`src/rtl/cred_pkg.sv`:
```
// Shared types and sizing for the credential entry front end.
package cred_pkg;

    typedef enum logic [1:0] {
        ENTRY   = 2'd0,
        ERR     = 2'd1,
        LOCKOUT = 2'd2,
        RESOLVE = 2'd3
    } state_t;

    localparam int DIGIT_W     = 4;
    localparam int USER_DIGITS = 4;
    localparam int MAX_DIGITS  = 8;

    localparam logic [DIGIT_W-1:0] MASK_GLYPH = 4'hF;

endpackage

```
`src/rtl/cred_holdoff_timer.sv`:
```
// Loadable down-counter; done is high while the count sits at zero.
module cred_holdoff_timer #(
    parameter int CNT_W = 32
) (
    input  logic             clk,
    input  logic             rst,
    input  logic             load,
    input  logic [CNT_W-1:0] value,
    output logic             done
);

    logic [CNT_W-1:0] cnt;

    always_ff @(posedge clk or posedge rst) begin
        if (rst) begin
            cnt <= '0;
        end else if (load) begin
            cnt <= value;
        end else if (cnt != '0) begin
            cnt <= cnt - CNT_W'(1);
        end
    end

    assign done = (cnt == '0);

endmodule

```
`src/rtl/credential_entry.sv`:
```
// Keypad front end for the unlocker: username/password digit capture plus error hold-off handshake.
// Build option: define CRED_MASK_EN to show MASK_GLYPH on the display for password digits.
module credential_entry
    import cred_pkg::*;
#(
    parameter int unsigned ERR_CYCLES     = 100_000_000,
    parameter int unsigned LOCKOUT_CYCLES = 1_000_000_000,
    parameter int          CNT_W          = 32
) (
    input  logic               clk,
    input  logic               rst,
    input  logic [DIGIT_W-1:0] digit_in,
    input  logic               btn_enter,
    input  logic               btn_back,
    input  logic               resetCount,
    input  logic               flag,
    input  logic               flagSelect,
    output logic [3:0]         inputCount,
    output logic [DIGIT_W-1:0] userNameInput0,
    output logic [DIGIT_W-1:0] userNameInput1,
    output logic [DIGIT_W-1:0] userNameInput2,
    output logic [DIGIT_W-1:0] userNameInput3,
    output logic [DIGIT_W-1:0] passwordInput0,
    output logic [DIGIT_W-1:0] passwordInput1,
    output logic [DIGIT_W-1:0] passwordInput2,
    output logic [DIGIT_W-1:0] passwordInput3,
    output logic               flagResolve,
    output logic               busy,
    output logic               lockout,
    output logic [DIGIT_W-1:0] disp_digit
);

    localparam logic [CNT_W-1:0] ERR_LOAD  = CNT_W'(ERR_CYCLES - 1);
    localparam logic [CNT_W-1:0] LOCK_LOAD = CNT_W'(LOCKOUT_CYCLES - 1);
    localparam logic [3:0]       CNT_MAX   = 4'(MAX_DIGITS);

    state_t             state;
    logic [DIGIT_W-1:0] digits [MAX_DIGITS];
    logic [3:0]         count;
    logic               reset_count_p1;

    logic               clear_req;
    logic               enter_ok;
    logic               back_ok;
    logic               tmr_load;
    logic [CNT_W-1:0]   tmr_value;
    logic               tmr_done;

    assign clear_req = resetCount & ~reset_count_p1;
    assign enter_ok  = btn_enter & ~btn_back & (count < CNT_MAX);
    assign back_ok   = btn_back & ~btn_enter & (count != 4'd0);
    assign tmr_load  = (state == ENTRY) & flag;
    assign tmr_value = flagSelect ? LOCK_LOAD : ERR_LOAD;

    cred_holdoff_timer #(
        .CNT_W (CNT_W)
    ) u_timer (
        .clk   (clk),
        .rst   (rst),
        .load  (tmr_load),
        .value (tmr_value),
        .done  (tmr_done)
    );

    always_ff @(posedge clk or posedge rst) begin
        if (rst) begin
            state          <= ENTRY;
            count          <= 4'd0;
            reset_count_p1 <= 1'b0;
            flagResolve    <= 1'b0;
            busy           <= 1'b0;
            lockout        <= 1'b0;
            disp_digit     <= '0;
            for (int i = 0; i < MAX_DIGITS; i++) digits[i] <= '0;
        end else begin
            reset_count_p1 <= resetCount;
            case (state)
                ENTRY: begin
                    // Priority: unlocker flag, then clear request, then keypad buttons.
                    if (flag) begin
                        count   <= 4'd0;
                        for (int i = 0; i < MAX_DIGITS; i++) digits[i] <= '0;
                        state   <= flagSelect ? LOCKOUT : ERR;
                        busy    <= 1'b1;
                        lockout <= flagSelect;
                    end else if (clear_req) begin
                        count <= 4'd0;
                        for (int i = 0; i < MAX_DIGITS; i++) digits[i] <= '0;
                    end else if (enter_ok) begin
                        digits[count[2:0]] <= digit_in;
                        count              <= count + 4'd1;
`ifdef CRED_MASK_EN
                        disp_digit <= (count >= 4'(USER_DIGITS)) ? MASK_GLYPH : digit_in;
`else
                        disp_digit <= digit_in;
`endif
                    end else if (back_ok) begin
                        digits[3'(count - 4'd1)] <= '0;
                        count                    <= count - 4'd1;
                    end
                end
                ERR, LOCKOUT: begin
                    // A dropped flag means the unlocker was reset; abandon the hold-off.
                    if (!flag) begin
                        state   <= ENTRY;
                        busy    <= 1'b0;
                        lockout <= 1'b0;
                    end else if (tmr_done) begin
                        state       <= RESOLVE;
                        lockout     <= 1'b0;
                        flagResolve <= 1'b1;
                    end
                end
                RESOLVE: begin
                    if (!flag) begin
                        state       <= ENTRY;
                        busy        <= 1'b0;
                        flagResolve <= 1'b0;
                    end
                end
                default: begin
                    state       <= ENTRY;
                    busy        <= 1'b0;
                    lockout     <= 1'b0;
                    flagResolve <= 1'b0;
                end
            endcase
        end
    end

    assign inputCount     = count;
    assign userNameInput0 = digits[0];
    assign userNameInput1 = digits[1];
    assign userNameInput2 = digits[2];
    assign userNameInput3 = digits[3];
    assign passwordInput0 = digits[USER_DIGITS + 0];
    assign passwordInput1 = digits[USER_DIGITS + 1];
    assign passwordInput2 = digits[USER_DIGITS + 2];
    assign passwordInput3 = digits[USER_DIGITS + 3];

endmodule
```
`config.mk`:
```
export PLATFORM = ihp-sg13g2
export DESIGN_NAME = credential_entry
export DESIGN_NICKNAME = d
export VERILOG_FILES = /design/src/rtl/cred_pkg.sv /design/src/rtl/cred_holdoff_timer.sv /design/src/rtl/credential_entry.sv
export SDC_FILE = /design/constraint.sdc
export NUM_CORES = 1
export LEC_CHECK = 0
export BUFFER_PORTS_ARGS = -buffer_cell sg13g2_buf_2
export CELL_PAD_IN_SITES_DETAIL_PLACEMENT = 0
export CELL_PAD_IN_SITES_GLOBAL_PLACEMENT = 2
export CORE_MARGIN = 17
export CORE_UTILIZATION = 39
export DETAILED_ROUTE_END_ITERATION = 10
export PLACE_DENSITY = 0.93
export SLEW_MARGIN = 25
export SYNTH_ARGS = -nofsm -noshare
export SYNTH_HDL_FRONTEND = slang
export SYNTH_SLANG_ARGS = --single-unit
```
`constraint.sdc`:
```
create_clock -name clk -period 2.3 [get_ports clk]
set_clock_uncertainty 0.05 [all_clocks]
set_input_delay 0.115 -clock clk [delete_from_list [all_inputs] [get_ports clk]]
set_output_delay 0.115 -clock clk [all_outputs]
set_load 0.05 [all_outputs]
```
* Word-level counts from Yosys, hierarchy flattened
Index checks and enable logic that the tools add are counted.
** Cells by class
- Order comparisons :: 5
- Equal/unequal tests :: 9
- Reductions and logical operators :: 18
- Bitwise gates (word level) :: 15
- $add $sub $neg :: 3
- Muxes and demuxes :: 32
** Operator list (count)
- 2-to-1 mux 32 bit :: 6
- bitwise AND 32 bit :: 1
- bitwise mux 32 bit :: 1
- zero test 32 bit :: 1
- NOT 32 bit :: 1
- nonzero test 32 bit :: 1
- subtractor 32 x 1 -> 32 bit (second input constant) :: 1
- 2-to-1 mux 30 bit :: 1
- demux 4 bit (select 3 bit) :: 2
- 2-to-1 mux 4 bit :: 6
- 2-to-1 mux 2 bit :: 5
- inequality test 2 bit (second input constant) :: 5
- >= comparator 4 bit (second input constant) :: 2
- less-than comparator 4 x 1 -> 1 bit (second input constant) :: 2
- NOT 3 -> 4 bit :: 2
- AND reduction 4 bit :: 2
- nonzero test 4 bit :: 2
- 2-to-1 mux 1 bit :: 7
- bitwise AND 1 bit :: 6
- case mux 1 bit (2 select lines) :: 3
- case mux 2 bit (3 select lines) :: 1
- AND reduction 3 bit :: 2
- nonzero test 2 bit :: 3
- NOT 1 bit :: 5
- other kinds (11) :: 14
** Storage, ports and cells
- Output and inout bits :: 43
- Input bits :: 11
- Logic and storage cells :: 98
- Flip-flop bits (word level) :: 78

* Depth between registers and ports, before layout
Gate-level depths: netlist of run 1.
- Depth in word-level cells :: 12
- Depth in mapped cells :: 8
- Gate-level depth less buffers :: 5

* Modules after synthesis
A second synthesis of run 1 with hierarchy kept.
** Unflattened totals
- Cell total of the unflattened synthesis :: 484
- Area total of the unflattened synthesis :: 7728.9 um2
** Modules (own cells, without submodules)
- credential_entry :: cells an instance 259, sequential area each 2253.5 um2, area an instance 4193.0 um2, instances 1
- cred_holdoff_timer :: cells an instance 225, sequential area each 1567.6 um2, area an instance 3535.8 um2, instances 1

* Worst setup path before layout of run 1
OpenSTA, ideal clock, no wires.
- Path kind :: register to register
- Start point :: register count[3], in the netlist inputCount[3]
- End point :: register disp_digit[0]
- Arrival :: 1.197 ns
- Cell stages (with the launch flop) :: 7
- Period minus slack after synthesis :: 1.371 ns
- Data required time :: 2.127 ns
- Buffers on the path :: 3
- Slack :: 0.929 ns
- Setup time :: 0.123 ns
- Cells stage by stage :: dfrbpq_1 -> buf_2 -> nor3_2 -> and3_1 -> buf_1 -> buf_2 -> mux2_1
** Between the ends
- Longest elaborated chain between the ends :: 3
** Ends and longest elaborated chain
- from (decl) :: line credential_entry.sv:39 : logic [3:0] count;
- from (signal assigned) :: line credential_entry.sv:91 : count <= count + 4'd1;
- from (signal assigned) :: line credential_entry.sv:99 : count <= count - 4'd1;
- less-than comparator 4 bit :: line credential_entry.sv:50 : assign enter_ok = btn_enter & ~btn_back & (count < CNT_MAX);
- bitwise AND 1 bit :: line credential_entry.sv:50
- AND reduction 4 bit (no source line)
- to (signal assigned) :: line credential_entry.sv:95 : disp_digit <= digit_in;
- to (decl) :: line credential_entry.sv:30 : output logic [DIGIT_W-1:0] disp_digit
Every way passes these cells.
A chain may end at the register's enable or synchronous reset.

* Worst setup path after layout of run 1
- Start point :: register u_timer.cnt[0]
- End point :: register u_timer.cnt[30]
** Between the ends
- Longest elaborated chain between the ends :: 3
- Elaborated cells on any way between the ends :: 5
- Those cells by class :: 1 x add/sub; 2 x mux; 2 x reduce/logical
** Ends and longest elaborated chain
- from (decl) :: line cred_holdoff_timer.sv:12 : logic [CNT_W-1:0] cnt;
- from (signal assigned) :: line cred_holdoff_timer.sv:18 : cnt <= value;
- from (signal assigned) :: line cred_holdoff_timer.sv:20 : cnt <= cnt - CNT_W'(1);
- subtractor 32 x 1 -> 32 bit :: line cred_holdoff_timer.sv:20
- 2-to-1 mux 32 bit :: line cred_holdoff_timer.sv:19 : end else if (cnt != '0) begin
- 2-to-1 mux 32 bit :: line cred_holdoff_timer.sv:17 : end else if (load) begin
Several ways; a longest one is shown, not always the timed one. The select of a mux whose other input is x is not followed.

==> flow_summary.html, run 1 <==
<table>
<tr><th>Metric</th><th>Value</th></tr>
<tr><th colspan="2">STA</th></tr>
<tr><td>Slew Limit Headroom</td><td>0.744</td></tr>
<tr><td>Post-layout min period</td><td>roughly 1600 ps</td></tr>
<tr><td>Number of max-fanout violations in the final report</td><td>1</td></tr>
<tr><td>Final total negative setup slack</td><td>0 ps</td></tr>
<tr><td>Transition time of the tightest slew-check pin</td><td>~640 ps</td></tr>
<tr><td>Unrepaired setup endpoints after global routing</td><td>false</td></tr>
<tr><td>Slew Limit Fails</td><td>0</td></tr>
<tr><td>Final period util</td><td>0.716</td></tr>
<tr><td>Count of endpoints failing hold in the final timing report</td><td>0</td></tr>
<tr><td>Final setup violating endpoints</td><td>0</td></tr>
<tr><td>Fmax</td><td>just over 600 MHz</td></tr>
<tr><th colspan="2">Clock network</th></tr>
<tr><td>Post-cts gate resize count</td><td>0</td></tr>
<tr><td>CTS buffer count</td><td>17</td></tr>
<tr><td>Number of sinks driven by the clock tree</td><td>between 70 and 80</td></tr>
<tr><td>H-tree level count</td><td>4</td></tr>
<tr><td>Post-CTS setup buffer count</td><td>0</td></tr>
<tr><td>CTS clk-pin slew, worst paths</td><td>30 ps</td></tr>
<tr><td>Clock Latency Late Sink</td><td>330 ps</td></tr>
<tr><td>Bufs on Longest Clock Path</td><td>2</td></tr>
<tr><td>CTS tree</td><td>done</td></tr>
<tr><td>Root Driver</td><td>sg13g2_buf_4</td></tr>
<tr><th colspan="2">Routing</th></tr>
<tr><td>Total Routed Length</td><td>approximately 14000 microns</td></tr>
<tr><td>Number of nets with antenna violations after detailed routing</td><td>0</td></tr>
<tr><td>Routed vias/inst</td><td>between 6 and 7</td></tr>
<tr><td>WL Metal4</td><td>approximately 310 microns</td></tr>
<tr><td>DRC viols</td><td>0</td></tr>
<tr><td>Length of the first detailed-routing pass in iterations</td><td>4</td></tr>
<tr><td>Detail Route Metal3 WL</td><td>approximately 6000 microns</td></tr>
<tr><td>Vias</td><td>3392</td></tr>
<tr><td>DRC violation total after the first TritonRoute iteration</td><td>180</td></tr>
<tr><td>Wire length per cell after detailed routing</td><td>roughly 26 microns</td></tr>
<tr><td>Wire length on Metal2</td><td>between 7000 and 8000 microns</td></tr>
<tr><th colspan="2">Global routing</th></tr>
<tr><td>Pin count of the biggest net entering global routing</td><td>17</td></tr>
<tr><td>Global-route wire length before repair</td><td>between 20000 and 25000 microns</td></tr>
<tr><td>Vias in the first global route</td><td>~3500</td></tr>
<tr><td>Antenna violations before repair</td><td>0</td></tr>
<tr><td>Sum of overflow across all layers after global routing</td><td>0</td></tr>
<tr><td>Aggregate global-route resource usage</td><td>0.0680</td></tr>
<tr><th colspan="2">Hold path</th></tr>
<tr><td>Classification of the worst-slack hold path</td><td>in2async</td></tr>
<tr><th colspan="2">Synthesis</th></tr>
<tr><td>Yosys Warn Count</td><td>1</td></tr>
<tr><td>Flop and latch count out of synthesis</td><td>just under 80</td></tr>
<tr><td>Most instantiated cells after synthesis</td><td>sg13g2_dfrbpq_1, sg13g2_o21ai_1, sg13g2_inv_1</td></tr>
<tr><td>Post-synth top flop</td><td>sg13g2_dfrbpq_1</td></tr>
<tr><td>Cell type with the highest aggregate area in the netlist</td><td>sg13g2_dfrbpq_1</td></tr>
<tr><td>Synthesized area per cell</td><td>roughly 17 sq um</td></tr>
<tr><td>Count of mapped cells out of synthesis</td><td>430</td></tr>
<tr><td>Synthesized cell area</td><td>7150 sq um</td></tr>
<tr><td>Seq/Total Area, Yosys</td><td>0.535</td></tr>
<tr><td>Leading cell types by total area after synthesis</td><td>sg13g2_dfrbpq_1, sg13g2_o21ai_1, sg13g2_nand3_1</td></tr>
<tr><td>Distinct cells, synth</td><td>30</td></tr>
<tr><td>Total nets after synthesis</td><td>441</td></tr>
<tr><td>Most repeated cell in the gate-level netlist after synthesis</td><td>sg13g2_dfrbpq_1</td></tr>
<tr><td>Synth top area share</td><td>0.535</td></tr>
<tr><th colspan="2">Worst setup path</th></tr>
<tr><td>Reg-to-reg startpoint</td><td>u_timer.cnt[0]</td></tr>
<tr><td>Crit end category</td><td>flip-flop</td></tr>
<tr><td>Critical-path maximum fanout</td><td>8</td></tr>
<tr><td>Crit path largest cell delay</td><td>roughly 260 ps</td></tr>
<tr><td>Cell-by-cell trace of the critical path</td><td>nor4_2, nand4_1, buf_1, buf_1, nor4_1, mux2_1, nor2_1</td></tr>
<tr><td>CP startpoint kind</td><td>flip-flop</td></tr>
<tr><td>Required time at the worst-slack endpoint</td><td>~2500 ps</td></tr>
<tr><td>Critical Setup Path Class</td><td>reg2reg</td></tr>
<tr><td>Worst-path cell with the longest stage delay</td><td>sg13g2_nor4_2</td></tr>
<tr><td>Worst reg-to-reg path cell count</td><td>7</td></tr>
<tr><td>Most used cell, CP</td><td>sg13g2_buf_1</td></tr>
<tr><td>CP endpoint</td><td>u_timer.cnt[30]</td></tr>
<tr><td>Setup slack of the most critical reg-to-reg path</td><td>650 ps</td></tr>
<tr><td>Data arrival at the endpoint of the critical path</td><td>1810 ps</td></tr>
<tr><td>End of the worst register-to-register path</td><td>u_timer.cnt[30]</td></tr>
<tr><td>Critical Path Source</td><td>u_timer.cnt[0]</td></tr>
<tr><th colspan="2">Layout</th></tr>
<tr><td>Design Area, Final</td><td>about 8000 sq um</td></tr>
<tr><td>Cell Count, Final, Fillers Out</td><td>approximately 520</td></tr>
<tr><td>Area growth from synthesis to final layout</td><td>14.5%</td></tr>
<tr><td>Fraction of final layout cells with drive strength greater than 1</td><td>0.140</td></tr>
<tr><td>Antenna diodes</td><td>0</td></tr>
<tr><td>Net count of the finished layout</td><td>around 530</td></tr>
<tr><th colspan="2">Power and ir drop</th></tr>
<tr><td>Worst ir drop on vdd</td><td>~4.4 mV</td></tr>
<tr><td>Cell Pwr Density</td><td>between 400 and 500 nW/um^2</td></tr>
<tr><td>Leak pwr</td><td>approximately 640 nW</td></tr>
<tr><th colspan="2">Placed design</th></tr>
<tr><td>Placed instance count</td><td>a little under 500</td></tr>
<tr><td>Half-perimeter wire length of the detailed placement result</td><td>~10000 microns</td></tr>
<tr><td>Instance area at placement</td><td>7680 sq um</td></tr>
<tr><td>IO Port Bufs</td><td>53</td></tr>
<tr><td>Routability Congestion</td><td>around 0.5</td></tr>
<tr><th colspan="2">Floorplanning</th></tr>
<tr><td>Initial core utilization</td><td>0.401</td></tr>
<tr><td>Die area</td><td>28700 sq um</td></tr>
<tr><td>Rows</td><td>35</td></tr>
<tr><td>Die Y-Extent</td><td>169 microns</td></tr>
<tr><td>Tap cell count</td><td>0</td></tr>
<tr><td>Core area</td><td>roughly 18000 sq um</td></tr>
<tr><td>DIE WIDTH</td><td>169 microns</td></tr>
<tr><td>Number of ports placed on the die boundary</td><td>54</td></tr>
<tr><th colspan="2">Run status</th></tr>
<tr><td>Violated checks</td><td>max-fanout violations</td></tr>
<tr><td>Outcome</td><td>finished, violations left</td></tr>
<tr><th colspan="2">Job</th></tr>
<tr><td>Max cap viols</td><td>0</td></tr>
</table>
kinds of logic (layout without fill, tap and decap cells):
logic type	after synthesis	count (layout)	synth area share
flip-flops	78	78	0.535
AO/OA/AOI/OAI	113	113	0.149
multiplexers	8	8	0.0203
AND/OR/NAND/NOR	151	151	0.204
XOR/XNOR	15	15	0.0305
buffers and inverters	65	157	0.0617
flip-flops by register name (all words and copies together), names as in the netlist:
name,cells
busy,1
disp_digit,4
flagResolve,1
inputCount,4
lockout,1
passwordInput0,4
passwordInput1,4
passwordInput2,4
passwordInput3,4
reset_count_p1,1
state,2
u_timer.cnt,32
userNameInput0,4
userNameInput1,4
userNameInput2,4
userNameInput3,4
cell type report:
class	count	area, sq um
sequential	78	3820
fill	1082	9660
clock inverter	2	10.9
clock buffer	17	392
timing repair buffer	94	833
inverter	44	240
multi-input combinational	287	2890
routing by layer:
layer,share of wire,GRT usage,vias to the layer above
Metal1,-,-,1758
Metal4,0.023,0,2
Metal3,0.43,0.103,62
Metal2,0.54,0.178,1570
Metal5,0.00022,0,-
worst min path at each step:
stage	from	to
6_report	rst	userNameInput3[3]
3_3_place_gp	resetCount	reset_count_p1
3_5_place_dp	resetCount	reset_count_p1
4_1_cts	rst	userNameInput3[3]
2_1_floorplan	resetCount	reset_count_p1
5_1_grt	rst	userNameInput3[3]
stage by stage:
| step | hold WS [ps] | util | setup slack (ps) | total power, mW |
|---|---|---|---|---|
| 2_1_floorplan | 97.2 | - | 573 | 2.54 |
| 4_1_cts | 66.6 | 0.459 | 648 | 3.62 |
| 3_3_place_gp | 178 | 0.431 | 711 | 2.72 |
| 6_report | 72.4 | 0.459 | 653 | 3.60 |
| 3_5_place_dp | 181 | 0.431 | 660 | 2.73 |
| 5_1_grt | 84.1 | 0.459 | 458 | 3.74 |
cells in the final DEF, fill, tap and decap left out:
cell type             count
sg13g2_nand2b_1           6
sg13g2_dfrbpq_1          78
sg13g2_buf_1             35
sg13g2_or3_1              8
sg13g2_and4_1             2
sg13g2_a21o_1             6
sg13g2_and3_1             6
sg13g2_nor4_1             8
sg13g2_a221oi_1           3
sg13g2_mux2_1             8
sg13g2_or2_1              4
sg13g2_dlygate4sd3_1      6
sg13g2_xor2_1             5
sg13g2_nand3_1           34
sg13g2_a22oi_1            2
sg13g2_buf_4              1
sg13g2_nor3_1            16
sg13g2_and2_1             6
sg13g2_nand4_1           11
sg13g2_buf_8             16
sg13g2_o21ai_1           71
sg13g2_or4_1              5
sg13g2_nor2_1            20
sg13g2_nor2b_1            7
sg13g2_nand2_1           15
sg13g2_nor3_2             2
sg13g2_inv_1             46
sg13g2_nor4_2             1
sg13g2_buf_2             53
sg13g2_a21oi_1           31
sg13g2_xnor2_1           10
critical path: cells and delay by family, from the launching register on:
kind / cells / cell delay, ps
and+or+nand+nor: 4 / 710
buffers and inverters: 2 / 320
DFF: 1 / 220
muxes: 1 / 220
power breakdown:
group | internal, mW | total, mW | switching (mW)
Combinational | 0.191 | 0.618 | 0.427
Sequential | 2.01 | 2.10 | 0.0907
Clock | 0.526 | 0.878 | 0.351
what timing repair did:
action,CTS,global route
hold buffers,6,0
endpoints found under the setup margin,0,0
hold endpoints to repair,26,0
Power figures use the tool's default switching activity.
==> inputs of run 2 (changes only) <==
ABC_AREA = 1   (was unset)
CORE_UTILIZATION = 37   (was 39)
PLACE_DENSITY = 0.92   (was 0.93)
clock period = 1.6 ns   (was 2.3 ns; I/O delays follow)
==> run 2 against run 1 <==
  * The flow finishes with violations (max-fanout violations, negative setup slack)
  * Worst setup slack worse by 690 ps
  * Global-route usage decreased by 0.17 points
  * Combinational power rose to 2.6 times the previous value
  * Via count down 1.2%
  * Die area up 0.43%
  * Synthesized cell count rose by 3.7%
  * Clock-buffer cell count unchanged
  * Clock power up 44%
  * Sequential power up 58%
==> flow_summary.html, run 2 <==
<table>
<tr><th>Metric</th><th>Value</th></tr>
<tr><th colspan="2">STA</th></tr>
<tr><td>Final period util</td><td>1.03 (was 0.716)</td></tr>
<tr><td>Count of endpoints failing hold in the final timing report</td><td>0 (unchanged)</td></tr>
<tr><td>Final WS setup</td><td>-40.1 ps (was 653 ps)</td></tr>
<tr><td>Slew Limit Fails</td><td>0 (unchanged)</td></tr>
<tr><td>Transition time of the tightest slew-check pin</td><td>370 ps (was 642 ps)</td></tr>
<tr><td>Final total negative setup slack</td><td>-332 ps (was 0 ps)</td></tr>
<tr><td>Post-layout min period</td><td>1640 ps (was 1650 ps)</td></tr>
<tr><td>Unrepaired setup endpoints after global routing</td><td>true (was false)</td></tr>
<tr><td>Number of max-fanout violations in the final report</td><td>1 (unchanged)</td></tr>
<tr><td>Final setup violating endpoints</td><td>17 (was 0)</td></tr>
<tr><td>Fmax</td><td>610 MHz (was 607 MHz)</td></tr>
<tr><td>Final hold slack</td><td>52.3 ps (was 72.4 ps)</td></tr>
<tr><td>Slew Limit Headroom</td><td>0.852 (was 0.744)</td></tr>
<tr><th colspan="2">Synthesis</th></tr>
<tr><td>Seq/Total Area, Yosys</td><td>0.560 (was 0.535)</td></tr>
<tr><td>Synthesized cell area</td><td>6820 sq um (was 7150 sq um)</td></tr>
<tr><td>Distinct cells, synth</td><td>24 (was 30)</td></tr>
<tr><td>Most repeated cell in the gate-level netlist after synthesis</td><td>sg13g2_inv_1 (was sg13g2_dfrbpq_1)</td></tr>
<tr><td>Synthesized area per cell</td><td>15.3 sq um (was 16.6 sq um)</td></tr>
<tr><td>Post-synth top flop</td><td>sg13g2_dfrbpq_1 (unchanged)</td></tr>
<tr><td>Total nets after synthesis</td><td>457 (was 441)</td></tr>
<tr><td>Count of mapped cells out of synthesis</td><td>446 (was 430)</td></tr>
<tr><td>Cell type with the highest aggregate area in the netlist</td><td>sg13g2_dfrbpq_1 (unchanged)</td></tr>
<tr><td>Yosys Warn Count</td><td>1 (unchanged)</td></tr>
<tr><td>Flop and latch count out of synthesis</td><td>78 (unchanged)</td></tr>
<tr><td>Synth top area share</td><td>0.560 (was 0.535)</td></tr>
<tr><td>Most instantiated cells after synthesis</td><td>sg13g2_inv_1, sg13g2_dfrbpq_1, sg13g2_nand2_1 (was sg13g2_dfrbpq_1, sg13g2_o21ai_1, sg13g2_inv_1)</td></tr>
<tr><td>Leading cell types by total area after synthesis</td><td>sg13g2_dfrbpq_1, sg13g2_o21ai_1, sg13g2_nand2_1 (was sg13g2_dfrbpq_1, sg13g2_o21ai_1, sg13g2_nand3_1)</td></tr>
<tr><th colspan="2">Power and ir drop</th></tr>
<tr><td>Internal cell power</td><td>4.44 mW (was 2.73 mW)</td></tr>
<tr><td>Sw power</td><td>1.74 mW (was 0.869 mW)</td></tr>
<tr><td>Cell Pwr Density</td><td>735 nW/um^2 (was 440 nW/um^2)</td></tr>
<tr><td>Clock network fraction of design power</td><td>0.204 (was 0.244)</td></tr>
<tr><td>Combinational share of power</td><td>0.259 (was 0.172)</td></tr>
<tr><td>Proportion of power drawn by flip-flops and latches</td><td>0.537 (was 0.584)</td></tr>
<tr><td>Leak pwr</td><td>633 nW (was 640 nW)</td></tr>
<tr><td>Worst ir drop on vdd</td><td>10.8 mV (was 4.41 mV)</td></tr>
<tr><td>Switching share of power</td><td>0.281 (was 0.241)</td></tr>
<tr><th colspan="2">Clock network</th></tr>
<tr><td>CTS tree</td><td>done (unchanged)</td></tr>
<tr><td>Number of sinks driven by the clock tree</td><td>78 (unchanged)</td></tr>
<tr><td>CTS buffer count</td><td>17 (unchanged)</td></tr>
<tr><td>CTS clk-pin slew, worst paths</td><td>30 ps (about the same)</td></tr>
<tr><td>Root Driver</td><td>sg13g2_buf_4 (unchanged)</td></tr>
<tr><td>H-tree level count</td><td>4 (unchanged)</td></tr>
<tr><td>Bufs on Longest Clock Path</td><td>2 (unchanged)</td></tr>
<tr><td>Clock Latency Late Sink</td><td>340 ps (was 330 ps)</td></tr>
<tr><th colspan="2">Worst setup path</th></tr>
<tr><td>Setup slack of the most critical reg-to-reg path</td><td>-40 ps (was 650 ps)</td></tr>
<tr><td>End of the worst register-to-register path</td><td>state[1] (was u_timer.cnt[30])</td></tr>
<tr><td>Data arrival at the endpoint of the critical path</td><td>1810 ps (about the same)</td></tr>
<tr><td>Critical-path maximum fanout</td><td>5 (was 8)</td></tr>
<tr><td>Worst reg-to-reg path cell count</td><td>14 (was 7)</td></tr>
<tr><td>Critical Setup Path Class</td><td>reg2reg (unchanged)</td></tr>
<tr><td>CP startpoint kind</td><td>flip-flop (unchanged)</td></tr>
<tr><td>Crit end category</td><td>flip-flop (unchanged)</td></tr>
<tr><td>Required time at the worst-slack endpoint</td><td>1770 ps (was 2460 ps)</td></tr>
<tr><td>CP endpoint</td><td>state[1] (was u_timer.cnt[30])</td></tr>
<tr><td>Reg-to-reg startpoint</td><td>u_timer.cnt[0] (unchanged)</td></tr>
<tr><td>Critical Path Source</td><td>u_timer.cnt[0] (unchanged)</td></tr>
<tr><th colspan="2">Floorplanning</th></tr>
<tr><td>Initial core utilization</td><td>0.381 (was 0.401)</td></tr>
<tr><td>DIE WIDTH</td><td>170 microns (was 169 microns)</td></tr>
<tr><td>Die Y-Extent</td><td>170 microns (was 169 microns)</td></tr>
<tr><td>Number of ports placed on the die boundary</td><td>54 (unchanged)</td></tr>
<tr><td>Rows</td><td>35 (unchanged)</td></tr>
<tr><td>Die area</td><td>28800 sq um (was 28700 sq um)</td></tr>
<tr><td>Core area</td><td>17900 sq um (was 17800 sq um)</td></tr>
<tr><td>Tap cell count</td><td>0 (unchanged)</td></tr>
<tr><th colspan="2">Global routing</th></tr>
<tr><td>Busiest layer in global routing</td><td>Metal2 (unchanged)</td></tr>
<tr><td>Metal2 track utilization from global routing</td><td>0.170 (was 0.178)</td></tr>
<tr><td>Metal3 global-route usage</td><td>0.103 (unchanged)</td></tr>
<tr><td>Aggregate global-route resource usage</td><td>0.0663 (was 0.0680)</td></tr>
<tr><td>Global-route wire length before repair</td><td>21700 microns (was 22300 microns)</td></tr>
<tr><td>Pin count of the biggest net entering global routing</td><td>17 (unchanged)</td></tr>
<tr><td>Fraction of Metal4 tracks used by global routing</td><td>0 (unchanged)</td></tr>
<tr><td>Sum of overflow across all layers after global routing</td><td>0 (unchanged)</td></tr>
<tr><td>Antenna violations before repair</td><td>0 (unchanged)</td></tr>
<tr><td>Vias in the first global route</td><td>3470 (was 3501)</td></tr>
<tr><th colspan="2">Run status</th></tr>
<tr><td>Outcome</td><td>finished, violations left (unchanged)</td></tr>
<tr><td>Violated checks</td><td>max-fanout violations, negative setup slack (was max-fanout violations)</td></tr>
<tr><th colspan="2">Job</th></tr>
<tr><td>Max cap viols</td><td>0 (unchanged)</td></tr>
<tr><th colspan="2">Layout</th></tr>
<tr><td>Net count of the finished layout</td><td>594 (was 533)</td></tr>
<tr><td>Count of fill cells added during filler insertion</td><td>1088 (was 1082)</td></tr>
<tr><td>Antenna diodes</td><td>0 (unchanged)</td></tr>
<tr><td>Most flops, register</td><td>u_timer.cnt (unchanged)</td></tr>
<tr><td>Commonest non-fill, non-tap cell in the layout</td><td>sg13g2_inv_1 (was sg13g2_dfrbpq_1)</td></tr>
<tr><td>Commonest non-fill, non-tap cells in the layout</td><td>sg13g2_inv_1, sg13g2_dfrbpq_1, sg13g2_buf_2 (was sg13g2_dfrbpq_1, sg13g2_o21ai_1, sg13g2_buf_2)</td></tr>
<tr><td>Area growth from synthesis to final layout</td><td>23.4% (was 14.5%)</td></tr>
<tr><td>Fraction of final layout cells with drive strength greater than 1</td><td>0.213 (was 0.140)</td></tr>
<tr><td>Largest register FFs</td><td>32 (unchanged)</td></tr>
<tr><th colspan="2">Routing</th></tr>
<tr><td>DRC violation total after the first TritonRoute iteration</td><td>175 (was 180)</td></tr>
<tr><td>Number of nets with antenna violations after detailed routing</td><td>0 (unchanged)</td></tr>
<tr><td>Wire length per cell after detailed routing</td><td>23.3 microns (was 26.5 microns)</td></tr>
<tr><td>Routed vias/inst</td><td>5.75 (was 6.50)</td></tr>
<tr><td>Length of the first detailed-routing pass in iterations</td><td>4 (unchanged)</td></tr>
<tr><td>Total Routed Length</td><td>13600 microns (was 13800 microns)</td></tr>
<tr><td>DRC viols</td><td>0 (unchanged)</td></tr>
<tr><td>Vias</td><td>3352 (was 3392)</td></tr>
<tr><th colspan="2">Hold path</th></tr>
<tr><td>Classification of the worst-slack hold path</td><td>in2reg (was in2async)</td></tr>
<tr><th colspan="2">Placed design</th></tr>
<tr><td>Half-perimeter wire length of the detailed placement result</td><td>10500 microns (was 10400 microns)</td></tr>
<tr><td>Routability Congestion</td><td>0.512 (was 0.504)</td></tr>
<tr><td>IO Port Bufs</td><td>53 (unchanged)</td></tr>
<tr><td>Worst setup slack before clock tree synthesis</td><td>-117 ps (was 660 ps)</td></tr>
</table>
run 2: power groups by stage:
stage	logic [mW]	registers [mW]	clock network [mW]
after floorplan	0.756	3.57	0
after global placement	1.48	3.32	0
after detailed placement	1.52	3.33	0
after CTS	1.54	3.31	1.29
after global routing	1.77	3.35	1.38
final	1.60	3.32	1.26
run 2: kinds of logic (layout without fill, tap and decap cells):
group,count (synthesis),in the layout,synth area share
AOI/OAI and AO/OA,101,101,0.144
DFF,78,78,0.560
buffers and inverters,87,224,0.0737
and+or+nand+nor,168,168,0.197
xor gates and xnor gates,12,12,0.0255
run 2: area by class of cell:
class | count | area, sq um | area share
clock inverters | 2 | 10.9 | 0.00129
multi-input cells | 281 | 2630 | 0.312
clock buffers | 17 | 392 | 0.0466
flip-flops and latches | 78 | 3820 | 0.455
repair buffers | 123 | 1100 | 0.131
inverters | 82 | 457 | 0.0543
run 2: worst min-delay path by stage:
stage	startpoint	to	slack, ps	cells past startpoint
2_1_floorplan	resetCount	reset_count_p1	60	0
3_3_place_gp	resetCount	reset_count_p1	150	1
3_5_place_dp	resetCount	reset_count_p1	150	1
4_1_cts	flag	flagResolve	40	4
5_1_grt	flag	flagResolve	50	4
6_report	flag	flagResolve	50	4
run 2: what timing repair did:
item	in CTS	in global routing
gates resized for setup	10	26
setup buffers	2	2
cloned	0	0
hold buffers	6	0
endpoints found under the hold margin	15	0
setup endpoints to repair	28	36
pin swaps	6	6
run 2: critical path, cell delays in order, from the launching register on:
cell and delay (ps):
sg13g2_dfrbpq_2 190, sg13g2_nor2_2 70, sg13g2_nand4_1 130, sg13g2_nor3_2 100
sg13g2_nand3_1 130, sg13g2_nor3_2 110, sg13g2_nand4_1 120, sg13g2_buf_2 110
sg13g2_nor2_2 60, sg13g2_nand3_1 110, sg13g2_buf_2 130, sg13g2_nand2_2 60
sg13g2_nand2_2 60, sg13g2_nand2_1 40, sg13g2_nand2_1 40
run 2: stage by stage:
step	util	power (mW)	cell area, sq um	std cells
CTS	0.463	6.14	8290	581
global placement	0.432	4.80	7730	554
detailed placement	0.432	4.85	7730	554
finish	0.470	6.18	8410	583
floorplan	-	4.33	6820	446
global route	0.470	6.50	8410	583
run 2: per-layer routing:
metal	wire, microns	part of all wire
Metal3	5680	0.42
Metal4	168	0.012
Metal2	7730	0.57
Metal5	0	0
==> inputs of run 3 (changes only) <==
==> constraint.sdc (replaced) <==
create_clock -name clk -period 1.6 [get_ports clk]
set_clock_uncertainty 0.05 [all_clocks]
set_input_delay 0.16 -clock clk [delete_from_list [all_inputs] [get_ports clk]]
set_output_delay 0.16 -clock clk [all_outputs]
set_load 0.05 [all_outputs]
==> run 3 against run 2 <==
  * The flow still finishes with violations (max-fanout violations, negative setup slack)
  * Critical path type unchanged
  * Critical endpoint is now u_timer.cnt[21]
  * Highest routed layer unchanged
  * Largest cell class unchanged
  * Critical path depth down 2
  * Core utilization down 0.29 points
  * First-iteration DRC count up 12%
==> flow_summary.html, run 3 (synthesized netlist as in run 2, its figures left out) <==
<table>
<tr><th>Metric</th><th>Value</th></tr>
<tr><th colspan="2">STA</th></tr>
<tr><td>Slew Limit Fails</td><td>0 (unchanged)</td></tr>
<tr><td>Number of max-fanout violations in the final report</td><td>1 (unchanged)</td></tr>
<tr><td>Final WS setup</td><td>-42.0 ps (was -40.1 ps)</td></tr>
<tr><td>Slew Limit Headroom</td><td>0.856 (was 0.852)</td></tr>
<tr><td>Unrepaired setup endpoints after global routing</td><td>true (unchanged)</td></tr>
<tr><td>Final setup violating endpoints</td><td>18 (was 17)</td></tr>
<tr><td>Final period util</td><td>1.03 (about the same)</td></tr>
<tr><td>Final hold slack</td><td>52.3 ps (about the same)</td></tr>
<tr><td>Post-layout min period</td><td>1640 ps (about the same)</td></tr>
<tr><td>Final total negative setup slack</td><td>-439 ps (was -332 ps)</td></tr>
<tr><td>Transition time of the tightest slew-check pin</td><td>362 ps (was 370 ps)</td></tr>
<tr><td>Fmax</td><td>609 MHz (was 610 MHz)</td></tr>
<tr><td>Count of endpoints failing hold in the final timing report</td><td>0 (unchanged)</td></tr>
<tr><th colspan="2">Floorplanning</th></tr>
<tr><td>Tap cell count</td><td>0 (unchanged)</td></tr>
<tr><td>Core area</td><td>17900 sq um (unchanged)</td></tr>
<tr><td>Die Y-Extent</td><td>170 microns (unchanged)</td></tr>
<tr><td>Rows</td><td>35 (unchanged)</td></tr>
<tr><td>Number of ports placed on the die boundary</td><td>54 (unchanged)</td></tr>
<tr><td>Die area</td><td>28800 sq um (unchanged)</td></tr>
<tr><td>Initial core utilization</td><td>0.381 (unchanged)</td></tr>
<tr><td>DIE WIDTH</td><td>170 microns (unchanged)</td></tr>
<tr><th colspan="2">Placed design</th></tr>
<tr><td>Routability Congestion</td><td>0.512 (about the same)</td></tr>
<tr><td>Placed instance count</td><td>553 (was 554)</td></tr>
<tr><td>Instance area at placement</td><td>7740 sq um (was 7730 sq um)</td></tr>
<tr><td>Half-perimeter wire length of the detailed placement result</td><td>10400 microns (was 10500 microns)</td></tr>
<tr><td>Worst setup slack before clock tree synthesis</td><td>-84.4 ps (was -117 ps)</td></tr>
<tr><td>IO Port Bufs</td><td>53 (unchanged)</td></tr>
<tr><th colspan="2">Clock network</th></tr>
<tr><td>Bufs on Longest Clock Path</td><td>2 (unchanged)</td></tr>
<tr><td>CTS clk-pin slew, worst paths</td><td>30 ps (about the same)</td></tr>
<tr><td>CTS tree</td><td>done (unchanged)</td></tr>
<tr><td>Clock Latency Late Sink</td><td>330 ps (was 340 ps)</td></tr>
<tr><td>CTS buffer count</td><td>17 (unchanged)</td></tr>
<tr><td>Number of sinks driven by the clock tree</td><td>78 (unchanged)</td></tr>
<tr><td>H-tree level count</td><td>4 (unchanged)</td></tr>
<tr><td>Root Driver</td><td>sg13g2_buf_4 (unchanged)</td></tr>
<tr><th colspan="2">Routing</th></tr>
<tr><td>Detail Route Metal3 WL</td><td>5790 microns (was 5680 microns)</td></tr>
<tr><td>Wire length per cell after detailed routing</td><td>23.0 microns (was 23.3 microns)</td></tr>
<tr><td>DRC violation total after the first TritonRoute iteration</td><td>196 (was 175)</td></tr>
<tr><td>WL Metal4</td><td>105 microns (was 168 microns)</td></tr>
<tr><td>Vias</td><td>3307 (was 3352)</td></tr>
<tr><td>Number of nets with antenna violations after detailed routing</td><td>0 (unchanged)</td></tr>
<tr><td>Length of the first detailed-routing pass in iterations</td><td>4 (unchanged)</td></tr>
<tr><td>Routed vias/inst</td><td>5.67 (was 5.75)</td></tr>
<tr><td>DRC viols</td><td>0 (unchanged)</td></tr>
<tr><td>Wire length on Metal2</td><td>7490 microns (was 7730 microns)</td></tr>
<tr><td>Total Routed Length</td><td>13400 microns (was 13600 microns)</td></tr>
<tr><th colspan="2">Run status</th></tr>
<tr><td>Violated checks</td><td>max-fanout violations, negative setup slack (unchanged)</td></tr>
<tr><td>Outcome</td><td>finished, violations left (unchanged)</td></tr>
<tr><th colspan="2">Worst setup path</th></tr>
<tr><td>Number of buffer and inverter stages on the critical path</td><td>2 (unchanged)</td></tr>
<tr><td>Cell-by-cell trace of the critical path</td><td>nor2_2, nand4_1, nor3_2, nand3_1, nor3_2, nand4_1, buf_4, nor2_2, nand3_1, buf_2, nand2_1, a22oi_1 (was nor2_2, nand4_1, nor3_2, nand3_1, nor3_2, nand4_1, buf_2, nor2_2, nand3_1, buf_2, nand2_2, nand2_2, nand2_1, nand2_1)</td></tr>
<tr><td>Crit end category</td><td>flip-flop (unchanged)</td></tr>
<tr><td>Required time at the worst-slack endpoint</td><td>1750 ps (was 1770 ps)</td></tr>
<tr><td>Critical Path Source</td><td>u_timer.cnt[0] (unchanged)</td></tr>
<tr><td>Critical-path maximum fanout</td><td>4 (was 5)</td></tr>
<tr><td>Crit-path leading delay family</td><td>simple AND/OR/NAND/NOR gates (unchanged)</td></tr>
<tr><td>Data arrival at the endpoint of the critical path</td><td>1790 ps (was 1810 ps)</td></tr>
<tr><td>CP startpoint kind</td><td>flip-flop (unchanged)</td></tr>
<tr><td>Worst-path cell with the longest stage delay</td><td>sg13g2_dfrbpq_2 (unchanged)</td></tr>
<tr><td>Crit path largest cell delay</td><td>190 ps (about the same)</td></tr>
<tr><td>Critical Setup Path Class</td><td>reg2reg (unchanged)</td></tr>
<tr><td>Reg-to-reg startpoint</td><td>u_timer.cnt[0] (unchanged)</td></tr>
<tr><th colspan="2">Power and ir drop</th></tr>
<tr><td>Total Power Consumption</td><td>6.11 mW (was 6.18 mW)</td></tr>
<tr><td>Leak pwr</td><td>633 nW (about the same)</td></tr>
<tr><td>Worst ir drop on vdd</td><td>9.53 mV (was 10.8 mV)</td></tr>
<tr><td>Cell Pwr Density</td><td>730 nW/um^2 (was 735 nW/um^2)</td></tr>
<tr><th colspan="2">Layout</th></tr>
<tr><td>Core Util, Final</td><td>0.467 (was 0.470)</td></tr>
<tr><td>Area growth from synthesis to final layout</td><td>22.6% (was 23.4%)</td></tr>
<tr><td>Design Area, Final</td><td>8360 sq um (was 8410 sq um)</td></tr>
<tr><td>Cell Count, Final, Fillers Out</td><td>583 (unchanged)</td></tr>
<tr><td>Antenna diodes</td><td>0 (unchanged)</td></tr>
<tr><td>Net count of the finished layout</td><td>594 (unchanged)</td></tr>
<tr><td>Most flops, register</td><td>u_timer.cnt (unchanged)</td></tr>
<tr><td>Fraction of final layout cells with drive strength greater than 1</td><td>0.182 (was 0.213)</td></tr>
<tr><td>Commonest non-fill, non-tap cell in the layout</td><td>sg13g2_inv_1 (unchanged)</td></tr>
<tr><td>Largest register FFs</td><td>32 (unchanged)</td></tr>
<tr><td>Commonest non-fill, non-tap cells in the layout</td><td>sg13g2_inv_1, sg13g2_dfrbpq_1, sg13g2_nand2_1 (was sg13g2_inv_1, sg13g2_dfrbpq_1, sg13g2_buf_2)</td></tr>
<tr><th colspan="2">Hold path</th></tr>
<tr><td>Worst Min Path Start</td><td>flagSelect (was flag)</td></tr>
<tr><td>Classification of the worst-slack hold path</td><td>in2reg (unchanged)</td></tr>
<tr><th colspan="2">Global routing</th></tr>
<tr><td>Vias in the first global route</td><td>3472 (was 3470)</td></tr>
<tr><td>Antenna violations before repair</td><td>0 (unchanged)</td></tr>
<tr><td>Global-route wire length before repair</td><td>21500 microns (was 21700 microns)</td></tr>
<tr><td>Pin count of the biggest net entering global routing</td><td>17 (unchanged)</td></tr>
<tr><td>Sum of overflow across all layers after global routing</td><td>0 (unchanged)</td></tr>
<tr><td>Aggregate global-route resource usage</td><td>0.0653 (was 0.0663)</td></tr>
<tr><th colspan="2">Job</th></tr>
<tr><td>Max cap viols</td><td>0 (unchanged)</td></tr>
</table>
run 3: changes by cell type in the layout (fill, tap and decap cells not counted), sizes merged:
| cell | change |
|---|---|
| buf | +1 |
| dlygate4sd3 | -1 |
run 3: final timing paths:
| path | to | slack (ps) | depth (start not counted) |
|---|---|---|---|
| worst max-delay path | u_timer.cnt[21] | -40 | 12 |
| worst min-delay path | state[0] | 50 | 4 |
| worst max register to register | u_timer.cnt[21] | -40 | 12 |
| worst min register to register | u_timer.cnt[31] | 230 | 2 |
| max in group asynchronous | userNameInput1[2] | 990 | 4 |
| min in group asynchronous | userNameInput0[0] | 120 | 3 |
run 3: layout make-up:
| type | count | area [sq um] |
|---|---|---|
| clock buffers | 17 | 392 |
| clock inverters | 2 | 10.9 |
| fillers | 1106 | 9550 |
| inverters | 82 | 461 |
| multi-input cells | 281 | 2540 |
| flip-flops and latches | 78 | 3820 |
| repair buffers | 123 | 1140 |
run 3: timing repair:
| item | in CTS | in global routing |
|---|---|---|
| endpoints found under the hold margin | 5 | 0 |
| hold buffers | 5 | 0 |
| setup buffers | 5 | 1 |
| pin swaps | 1 | 2 |
| setup endpoints to repair | 30 | 36 |
| resized for setup | 1 | 19 |
run 3: worst min-delay path, delay by kind of cell:
family,cells,cell delay (ps)
AO/OA/AOI/OAI,1,70
buffers and inverters,1,70
AND/OR/NAND/NOR,2,110
run 3: where the power goes:
part / internal [mW] / total (mW) / switching (mW)
logic: 0.494 / 1.51 / 1.02
clock network: 0.757 / 1.27 / 0.513
registers: 3.16 / 3.32 / 0.163
total: 4.41 / 6.11 / 1.69
run 3: layer usage:
layer   track usage  vias to the layer above  part of all wire
Metal1            -                     1783                 -
Metal2        0.164                     1500              0.56
Metal3        0.103                       24              0.43
Metal4      0.00158                        0            0.0078
Metal5            0                        -                 0
